## src/rtl/data_type_pkg.sv

```systemverilog
// Shared datapath types: bfloat16 word, opcode and tag widths, FPU opcodes, response entry.
// Latency: none, declarations only.
// Backpressure: none, declarations only.
package data_type_pkg;

  localparam int BF16_W = 16;
  localparam int OP_W   = 4;
  localparam int TAG_W  = 4;

  typedef logic [BF16_W-1:0] bf16_t;
  typedef logic [OP_W-1:0]   op_t;
  typedef logic [TAG_W-1:0]  tag_t;

  localparam op_t OP_ADD = 4'd0;
  localparam op_t OP_MUL = 4'd1;

  // One queued response: result word, overflow flag and the command's tag.
  typedef struct packed {
    bf16_t data;
    logic  ovf;
    tag_t  tag;
  } rsp_t;

endpackage

```

## src/rtl/fpu_seq_fifo.sv

```systemverilog
// Response queue: DEPTH-entry FIFO of W-bit words with an occupancy count.
// Latency: a pushed word is visible at data_o the cycle after the push.
// Backpressure: none internally; the writer must not push while full without a pop.
module fpu_seq_fifo #(
  parameter int DEPTH = 2,
  parameter int W     = 8
) (
  input  logic                   clk_i,
  input  logic                   rst_i,
  input  logic                   push_i,
  input  logic [W-1:0]           data_i,
  input  logic                   pop_i,
  output logic [W-1:0]           data_o,
  output logic                   empty_o,
  output logic [$clog2(DEPTH):0] count_o
);

  localparam int AW = $clog2(DEPTH);

  logic [W-1:0]  mem_q [DEPTH];
  logic [AW-1:0] wr_q, rd_q;
  logic [AW:0]   cnt_q;
  logic          pop_ok;

  assign pop_ok  = pop_i & (cnt_q != '0);
  assign data_o  = mem_q[rd_q];
  assign empty_o = (cnt_q == '0);
  assign count_o = cnt_q;

  // Storage needs no reset: entries are only read when counted as valid.
  always_ff @(posedge clk_i) begin
    if (push_i) mem_q[wr_q] <= data_i;
  end

  // Pointers and occupancy; push and pop together leave the count unchanged.
  always_ff @(posedge clk_i) begin
    if (rst_i) begin
      wr_q  <= '0;
      rd_q  <= '0;
      cnt_q <= '0;
    end else begin
      if (push_i) wr_q <= wr_q + AW'(1);
      if (pop_ok) rd_q <= rd_q + AW'(1);
      case ({push_i, pop_ok})
        2'b10:   cnt_q <= cnt_q + (AW+1)'(1);
        2'b01:   cnt_q <= cnt_q - (AW+1)'(1);
        default: cnt_q <= cnt_q;
      endcase
    end
  end

endmodule

```

## src/rtl/fpu_seq.sv

```systemverilog
// fpu_seq: registers bfloat16 commands into a combinational FPU and queues tagged results.
// Latency: 2 cycles from command acceptance to rsp_valid_o with an empty queue.
// Backpressure: cmd_ready_o drops when queued plus in-flight results would fill the queue.
module fpu_seq
  import data_type_pkg::*;
#(
  parameter int RSP_DEPTH = 2
) (
  input  logic              clk_i,
  input  logic              rst_i,
  input  logic              cmd_valid_i,
  output logic              cmd_ready_o,
  input  logic [OP_W-1:0]   cmd_op_i,
  input  logic [BF16_W-1:0] cmd_a_i,
  input  logic [BF16_W-1:0] cmd_b_i,
  input  logic              cmd_chain_i,
  input  logic [TAG_W-1:0]  cmd_tag_i,
  output logic [OP_W-1:0]   fpu_op_o,
  output logic [BF16_W-1:0] fpu_in1_o,
  output logic [BF16_W-1:0] fpu_in2_o,
  input  logic [BF16_W-1:0] fpu_out_i,
  input  logic              fpu_overflow_i,
  output logic              rsp_valid_o,
  input  logic              rsp_ready_i,
  output logic [BF16_W-1:0] rsp_data_o,
  output logic              rsp_overflow_o,
  output logic [TAG_W-1:0]  rsp_tag_o,
  input  logic              cnt_clr_i,
  output logic [7:0]        ovf_cnt_o
);

  localparam int          CW      = $clog2(RSP_DEPTH) + 1;
  localparam logic [CW:0] DEPTH_L = (CW+1)'(RSP_DEPTH);

  logic              iss_vld_q, iss_vld_d;
  logic [TAG_W-1:0]  iss_tag_q, iss_tag_d;
  logic [OP_W-1:0]   op_q, op_d;
  logic [BF16_W-1:0] in1_q, in1_d, in2_q, in2_d, last_q, last_d;
  logic [7:0]        ovf_cnt_q, ovf_cnt_d;
  logic [CW-1:0]     fifo_cnt;
  logic [CW:0]       occ;
  logic              fifo_empty, accept;
  rsp_t              fifo_in, fifo_out;

  // Reserve a queue slot for the in-flight result, so a capture can never overflow.
  assign occ         = {1'b0, fifo_cnt} + {{CW{1'b0}}, iss_vld_q};
  assign cmd_ready_o = (occ < DEPTH_L);
  assign accept      = cmd_valid_i & cmd_ready_o;

  // Next state: issue registers, chained-operand select, last result, overflow counter.
  always_comb begin
    iss_vld_d = accept;
    iss_tag_d = iss_tag_q;
    op_d      = op_q;
    in1_d     = in1_q;
    in2_d     = in2_q;
    last_d    = last_q;
    ovf_cnt_d = ovf_cnt_q;
    if (accept) begin
      iss_tag_d = cmd_tag_i;
      op_d      = cmd_op_i;
      in2_d     = cmd_b_i;
      // A back-to-back chain takes the result still on the FPU outputs.
      if (cmd_chain_i) in1_d = iss_vld_q ? fpu_out_i : last_q;
      else             in1_d = cmd_a_i;
    end
    if (iss_vld_q) last_d = fpu_out_i;
    if (cnt_clr_i) begin
      ovf_cnt_d = 8'd0;
    end else if (iss_vld_q && fpu_overflow_i && ovf_cnt_q != 8'hFF) begin
      ovf_cnt_d = ovf_cnt_q + 8'd1;
    end
  end

  // State registers; reset drops any in-flight command.
  always_ff @(posedge clk_i) begin
    if (rst_i) begin
      iss_vld_q <= 1'b0;
      iss_tag_q <= '0;
      op_q      <= '0;
      in1_q     <= '0;
      in2_q     <= '0;
      last_q    <= '0;
      ovf_cnt_q <= '0;
    end else begin
      iss_vld_q <= iss_vld_d;
      iss_tag_q <= iss_tag_d;
      op_q      <= op_d;
      in1_q     <= in1_d;
      in2_q     <= in2_d;
      last_q    <= last_d;
      ovf_cnt_q <= ovf_cnt_d;
    end
  end

  assign fifo_in = '{data: fpu_out_i, ovf: fpu_overflow_i, tag: iss_tag_q};

  fpu_seq_fifo #(
    .DEPTH (RSP_DEPTH),
    .W     ($bits(rsp_t))
  ) u_rsp_fifo (
    .clk_i   (clk_i),
    .rst_i   (rst_i),
    .push_i  (iss_vld_q),
    .data_i  (fifo_in),
    .pop_i   (rsp_valid_o & rsp_ready_i),
    .data_o  (fifo_out),
    .empty_o (fifo_empty),
    .count_o (fifo_cnt)
  );

  assign fpu_op_o       = op_q;
  assign fpu_in1_o      = in1_q;
  assign fpu_in2_o      = in2_q;
  assign rsp_valid_o    = ~fifo_empty;
  assign rsp_data_o     = fifo_out.data;
  assign rsp_overflow_o = fifo_out.ovf;
  assign rsp_tag_o      = fifo_out.tag;
  assign ovf_cnt_o      = ovf_cnt_q;

endmodule

```

## config.mk

```make
export PLATFORM = ihp-sg13g2
export DESIGN_NAME = fpu_seq
export DESIGN_NICKNAME = d
export VERILOG_FILES = /design/src/rtl/data_type_pkg.sv /design/src/rtl/fpu_seq_fifo.sv /design/src/rtl/fpu_seq.sv
export SDC_FILE = /design/constraint.sdc
export NUM_CORES = 1
export LEC_CHECK = 0
export BUFFER_PORTS_ARGS = -buffer_cell sg13g2_buf_2
export CAP_MARGIN = 30
export CORE_ASPECT_RATIO = 0.6
export CORE_MARGIN = 25
export CORE_UTILIZATION = 35
export CTS_CLUSTER_SIZE = 4
export DETAILED_ROUTE_END_ITERATION = 10
export GPL_TIMING_DRIVEN = 0
export SLEW_MARGIN = 10
export SYNTH_ARGS = -nofsm -noshare
export SYNTH_HDL_FRONTEND = slang
export SYNTH_SLANG_ARGS = --single-unit
```

## constraint.sdc

```tcl
create_clock -name clk_i -period 1.9 [get_ports clk_i]
set_input_delay 0.57 -clock clk_i [delete_from_list [all_inputs] [get_ports clk_i]]
set_output_delay 0.57 -clock clk_i [all_outputs]
set_load 0.01 [all_outputs]
```

## ihp-sg13g2_excerpts/config.mk

```make
# From ihp-sg13g2/config.mk (excerpt)
# The design's config.mk overrides what is set with ?=.
export DONT_USE_CELLS += \
sg13g2_lgcp_1 \
sg13g2_sighold \
sg13g2_slgcp_1 \
sg13g2_dfrbp_2
export MIN_ROUTING_LAYER    ?= Metal2
export MAX_ROUTING_LAYER    ?= Metal5
```

## ihp-sg13g2_excerpts/tech.lef

```lef
# From ihp-sg13g2/lef/sg13g2_tech.lef (excerpt)
LAYER Metal2
  TYPE ROUTING ;
  DIRECTION VERTICAL ;
  PITCH 0.48 ;
  WIDTH 0.20 ;
END Metal2
LAYER Metal3
  TYPE ROUTING ;
  DIRECTION HORIZONTAL ;
  PITCH 0.42 ;
  WIDTH 0.20 ;
END Metal3
LAYER Metal4
  TYPE ROUTING ;
  DIRECTION VERTICAL ;
  PITCH 0.48 ;
  WIDTH 0.20 ;
END Metal4
LAYER Metal5
  TYPE ROUTING ;
  DIRECTION HORIZONTAL ;
  PITCH 0.42 ;
  WIDTH 0.20 ;
END Metal5
# From ihp-sg13g2/lef/sg13g2_stdcell.lef (excerpt)
SITE CoreSite
  CLASS CORE ;
  SIZE 0.48 BY 3.78 ;
END CoreSite
```

## ihp-sg13g2_excerpts/setRC.tcl

```tcl
# From ihp-sg13g2/setRC.tcl (excerpt)
# kohm/um and pF/um, for estimates until the routed wires are extracted.
set_layer_rc -layer Metal2 -resistance 2.53519E-03 -capacitance 1.69121E-04
set_layer_rc -layer Metal3 -resistance 1.54329E-03 -capacitance 1.82832E-04
set_layer_rc -layer Metal4 -resistance 6.31424E-04 -capacitance 1.66454E-04
set_layer_rc -layer Metal5 -resistance 6.84051E-04 -capacitance 8.57431E-05
set_wire_rc -signal -resistance 2.07259E-03 -capacitance 1.73072E-04
set_wire_rc -clock -resistance 2.48603E-03 -capacitance 1.44812E-04
```

## ihp-sg13g2_excerpts/cells.lib

```liberty
/* An excerpt, not the whole library; the values are those that the flow read. It holds, for a
   selection of cell families, the type with the most total area after synthesis. Some cells of the
   worst setup path after synthesis are included. Some of that path's arcs have their delay table,
   with only the index points near the path's slews and loads. Of an arc's conditions, only those
   that set its delay on the path are kept. The other tables are samples, cut to their first index
   points. Other cells, attributes and tables are omitted. */
/* ihp-sg13g2/lib/sg13g2_stdcell_typ_1p20V_25C.lib */
library (sg13g2_stdcell_typ_1p20V_25C) {
  delay_model : table_lookup;
  capacitive_load_unit (1,pf);
  leakage_power_unit : "1pW";
  time_unit : "1ns";
  voltage_unit : "1V";
  nom_temperature : 25;
  nom_voltage : 1.2;
  operating_conditions (sg13g2_stdcell_typ_1p20V_25C) {
    process : 1;
    temperature : 25;
    voltage : 1.2;
  }
  lu_table_template (TIMING_DELAY_7x7ds1) {
    variable_1 : input_net_transition;
    variable_2 : total_output_net_capacitance;
  }
  power_lut_template (passive_POWER_7x1ds1) {
    variable_1 : input_transition_time;
  }
  cell (sg13g2_buf_1) {
    area : 7.2576;
    pin (X) {
      direction : "output";
      function : "A";
      max_capacitance : 0.3;
      timing () {
        related_pin : "A";
        timing_sense : positive_unate;
        timing_type : combinational;
        cell_rise (TIMING_DELAY_7x7ds1) {
          index_1 ("0.0186, 0.0966, 0.174");
          index_2 ("0.039, 0.0648");
          values ( \
            "0.158891, 0.230819", \
            "0.192875, 0.26469", \
            "0.214343, 0.286279" \
          );
        }
      }
    }
    pin (A) {
      direction : "input";
      capacitance : 0.00226339;
    }
  }
  cell (sg13g2_dfrbpq_1) {
    area : 48.9888;
    cell_leakage_power : 510.516;
    pin (Q) {
      direction : "output";
      function : "IQ";
      max_capacitance : 0.3;
      timing () {
        related_pin : "CLK";
        timing_sense : non_unate;
        timing_type : rising_edge;
        cell_rise (TIMING_DELAY_7x7ds1) {
          index_1 ("0.0186, 0.0966");
          index_2 ("0.001, 0.0234, 0.039");
          values ( \
            "0.156312, 0.221556, 0.264872", \
            "0.193883, 0.259702, 0.303134" \
          );
        }
      }
    }
    pin (CLK) {
      direction : "input";
      capacitance : 0.00276968;
      internal_power () {
        rise_power (passive_POWER_7x1ds1) {
          index_1 ("0.0186, 0.0966");
          values ( \
            "0.0110468, 0.0106605" \
          );
        }
      }
    }
    pin (D) {
      direction : "input";
      capacitance : 0.00141962;
    }
    pin (RESET_B) {
      direction : "input";
      capacitance : 0.00508666;
    }
    ff (IQ,IQN) {
      clear : "RESET_B'";
      clocked_on : "CLK";
      next_state : "D";
    }
  }
  cell (sg13g2_mux2_1) {
    area : 18.144;
    cell_leakage_power : 246.339;
    pin (X) {
      direction : "output";
      function : "(!S*A0)+(S*A1)";
      max_capacitance : 0.3;
      timing () {
        related_pin : "S";
        timing_sense : negative_unate;
        timing_type : combinational;
        when : "(A0 * !A1)";
        cell_fall (TIMING_DELAY_7x7ds1) {
          index_1 ("0.0966, 0.174, 0.3294");
          index_2 ("0.001, 0.0234");
          values ( \
            "0.171992, 0.237997", \
            "0.193266, 0.259153", \
            "0.223782, 0.289763" \
          );
        }
      }
    }
    pin (A0) {
      direction : "input";
      capacitance : 0.00278055;
    }
    pin (A1) {
      direction : "input";
      capacitance : 0.00288461;
    }
    pin (S) {
      direction : "input";
      capacitance : 0.00505031;
    }
  }
  cell (sg13g2_o21ai_1) {
    area : 9.072;
    cell_leakage_power : 126.64;
    pin (Y) {
      direction : "output";
      function : "!((A1+A2)*B1)";
      max_capacitance : 0.3;
    }
    pin (A1) {
      direction : "input";
      capacitance : 0.00337155;
    }
    pin (A2) {
      direction : "input";
      capacitance : 0.0033406;
    }
    pin (B1) {
      direction : "input";
      capacitance : 0.00320963;
    }
  }
}
```

# The excerpt's cells in the synthesized netlist

Instances and area:

| library cell                  | number | area (um^2) |
|---|---|---|
| dfrbpq_1                      | 112    | 5486.7 |
| mux2_1                        | 81     | 1469.7 |
| o21ai_1                       | 61     | 553.4 |
| buf_1                         | 21     | 152.4 |
| types not in the excerpt (23) | 192    | 1830.7 |
| total                         | 467    | 9492.9 |

# Slew, load and delay along the worst setup path after synthesis

Ideal clock, no wire load.

Path type: reg-to-output
Clock arrival at the launching flip-flop: 0.0000 ns

Arcs:

| library cell | arc      | transitions  | input slew (ns) | load capacitance (pF) | cell delay (ns) |
|---|---|---|---|---|---|
| dfrbpq_1     | CLK to Q | rise to rise | 0.0000          | 0.0097                | 0.1726 |
| buf_1        | A to X   | rise to rise | 0.0505          | 0.0510                | 0.2061 |
| mux2_1       | S to X   | rise to fall | 0.2150          | 0.0100                | 0.2278 |

Arrival time: 0.6065 ns
Required time: 1.3300 ns
Slack: 0.7235 ns

==> impl_metrics.csv <==
group,metric,value,unit
yosys,ys_types,27,
routing,dr.pass1.iters,5,
yosys,synthSimpleGateAreaFrac,11.0,%
setup_path,ff2ff_setup_slack,0.51,ns
global_routing,grtUsageTotal,6.45,%
yosys,synth_comb_area_leader,"multiplexers",
global_routing,grt_util_metal2,15.7,%
yosys,synthesis.area,9490,um2
clock_tree,htreeDepth,4,
place,routabilityCongestion,0.547,
yosys,ys.flop_type,"dfrbpq_1",
worst_hold_path,hold_path_class,"register to register",
routing,wirelength,22400,um
clock_tree,cts.sinks,112,
routing,vias,4025,
clock_tree,worstSkewPairLatency,0.31,ns
clock_tree,cts_tree,"built",
run,cap_violations,0,
clock_tree,cts_made_buffers,17,
yosys,yosys.cell_count.top_type,"dfrbpq_1",
timing,fin_setup_tns,0,ns
die,die_y,178,um
final_layout,multiInputGateArea,3560,um2
status,status,"complete, but fails checks",
setup_path,r2r_start,"iss_vld_q",
setup_path,critPathKind,"register to primary output",
timing,finalHoldViolCount,0,
power_and_ir_drop,p_leak,956,nW
setup_path,reg2reg_depth,7,
final_layout,nets,819,
clock_tree,path_clk_slew,0.03,ns
global_routing,metal3_usage,10.6,%
routing,drt_iter0_markers,190,
yosys,muxShareOfSynthArea,15.5,%
die,core,26500,um2
global_routing,grt_start_max_net_pins,17,
setup_path,cp_cell_sequence,"buf_1 > buf_4 > mux2_1 > buf_2",
global_routing,top_usage_layer,"Metal2",
setup_path,cp_max_fo,8,
final_layout,layout-drive-gt1-share,22.3,%
timing,drv_fanout,1,
final_layout,n_antenna_cell,0,
yosys,synthTopCellsByCount,"112 x dfrbpq_1, 81 x mux2_1, 61 x o21ai_1",
place,dp_hpwl,18500,um
die,start_util,35.9,%
yosys,synth_seq_cells,112,
die,die_area,46600,um2
global_routing,grt_pass1_vias,4331,
clock_tree,postCtsSetupRepairBufs,0,
yosys,syn_inst,467,
timing,tightest_slew,0.268,ns
timing,rsz0062_at_grt,"no",
setup_path,start_kind,"register",
clock_tree,cts_buffer_depth,2,
die,die-width,263,um
die,tapCellCount,0,
yosys,yosysTopAreaCellShare,57.8,%
power_and_ir_drop,p_per_area,495,nW/um2
global_routing,grt_pass1_wl,32900,um
yosys,netlist.top_cell.by_area,"dfrbpq_1",
timing,max-slew-margin-rel,89.3,%
setup_path,endpoint_kind,"primary output",
global_routing,antenna_found_initial,0,
yosys,yosys_warnings,1,
power_and_ir_drop,total_power,6.16,mW
final_layout,syn_to_final_growth,31.0,%
setup_path,cp_slowest_cell,"mux2_1",
setup_path,critical_path.top_delay_family,"buffers and inverters",
routing,drt-wirelength-per-cell,29.7,um
setup_path,cp_slowest_stage_delay,0.21,ns
final_layout,num-fill-cells,1537,
worst_hold_path,hold_end,"fpu_in2_o[6]",
yosys,syn-mean-instance-area,20.3,um2
global_routing,overflow,0,
worst_hold_path,worstHoldPathCells,2,
timing,fin_crit_sh,92.8,%
global_routing,use_metal4,0,%
routing,via_per_inst,5.34,
die,num_rows,33,
yosys,synth_xor_xnor_area_share,0.153,%
timing,slew_violations,0,
timing,min_period,1.76,ns
setup_path,path_buf_inv,3,
die,pin_count,130,
yosys,synth_compound_area_share,10.9,%
power_and_ir_drop,vdd_drop_max,9.22,mV
worst_hold_path,worstHoldStart,"fpu_in2_o[6]",
setup_path,cp_data_arrival_time,1.19,ns
yosys,synth_area_leaders,"dfrbpq_1 58%, mux2_1 15%, o21ai_1 5.8%, a21oi_1 4.8%, nor2b_1 4.6%",
clock_tree,cts-root-buf,"buf_8",
setup_path,worst_r2r_endpoint,"fpu_in1_o[11]",
routing,ant_nets,0,
routing,route.detailed.drc,0,
setup_path,crit_required,1.33,ns
place,portBuffers,126,
status,violations,"max-fanout violations",
timing,finalSetupViolCount,0,
timing,fmax,567,MHz
yosys,synth-seq-area-share,57.8,%
timing,finalClockSkew,0.0144,ns
final_layout,seq_area,5490,um2
==> stage by stage <==
| step | setup slack [ns] | utilization [%] | std cells | hold slack (ns) | cell area [um2] |
|---|---|---|---|---|---|
| floorplan | 0.724 | - | 578 | 0.291 | 10300 |
| global placement | 0.450 | 43.2 | 704 | 0.296 | 11400 |
| detailed placement | 0.150 | 44.1 | 737 | 0.304 | 11700 |
| CTS | 0.0291 | 47.0 | 754 | 0.312 | 12400 |
| global route | 0.0331 | 47.0 | 754 | 0.327 | 12400 |
| finish | 0.136 | 47.0 | 754 | 0.311 | 12400 |
==> final cells by class <==
| type | instances | share of cell area [%] |
|---|---|---|
| tie cells | 112 | 6.53 |
| clock buffers | 17 | 6.02 |
| inverters | 6 | 0.365 |
| plain buffers | 42 | 3.17 |
| repair buffers | 159 | 11.2 |
| multi-input cells | 306 | 28.6 |
| flip-flops and latches | 112 | 44.1 |
==> worst min-delay path, delay by kind of cell (launching register included) <==
family | cells | cell delay, ns
flops | 1 | 0.18
compound gates | 2 | 0.09
==> worst max-delay path by stage <==
stage	endpoint	from	slack, ns	cells past startpoint
floorplan	rsp_data_o[0]	register	0.72	2
CTS	rsp_tag_o[0]	register	0.03	4
global placement	rsp_data_o[13]	register	0.45	3
detailed placement	fpu_in2_o[0]	rst_i	0.15	7
global route	rsp_data_o[13]	register	0.03	4
finish	rsp_data_o[13]	register	0.14	4
==> cells by family after synthesis <==
logic type,after synthesis
XOR/XNOR,1
multiplexers,81
buffers and inverters,48
AND/OR/NAND/NOR,111
flip-flops,112
other,1
AO/OA/AOI/OAI,113
==> timing repair <==
action / 4_1_cts / 5_1_grt
endpoints found under the setup margin: 3 / 6
hold buffers: 0 / 0
resized for setup: 1 / 2
==> sequential cells by signal, summed over array words and instances, names as in the netlist, named ones only <==
register / cells
u_rsp_fifo.rd_q: 1
u_rsp_fifo.count_o: 2
iss_vld_q: 1
u_rsp_fifo.wr_q: 1
ovf_cnt_o: 8
fpu_op_o: 4
last_q: 16
u_rsp_fifo.mem_q: 42
fpu_in2_o: 16
fpu_in1_o: 16
iss_tag_q: 4
==> power breakdown <==
part | internal (mW) | switching, mW
Combinational | 0.336 | 0.283
Clock | 1.26 | 0.670
Sequential | 3.52 | 0.0852
Total | 5.12 | 1.04
==> placed cells by master, fill, tap and decap left out <==
cell type | synthesis | final
tiehi | 1 | 112
nor2_2 | 1 | 1
and4_1 | 5 | 5
nand3_1 | 28 | 28
nor3_1 | 2 | 2
a21oi_1 | 50 | 50
buf_4 | 4 | 5
buf_16 | 0 | 16
buf_8 | 2 | 3
mux2_1 | 81 | 81
or2_1 | 2 | 2
inv_1 | 5 | 5
nand2_1 | 6 | 6
nand4_1 | 4 | 4
nor4_1 | 1 | 1
buf_1 | 21 | 52
buf_2 | 15 | 142
xor2_1 | 1 | 1
o21ai_1 | 61 | 61
nand2b_1 | 4 | 4
a21o_1 | 2 | 2
inv_8 | 1 | 1
and3_1 | 1 | 1
dfrbpq_1 | 112 | 112
nor2_1 | 3 | 3
nor2b_1 | 48 | 48
nand3b_1 | 3 | 3
and2_1 | 3 | 3
==> per-layer routing <==
layer | routed length, um | part of all wire [%]
Metal2 | 11900 | 53
Metal3 | 10200 | 46
Metal4 | 228 | 1.0
Metal5 | 0 | 0
Note: power is estimated with default switching activity, not from simulation.
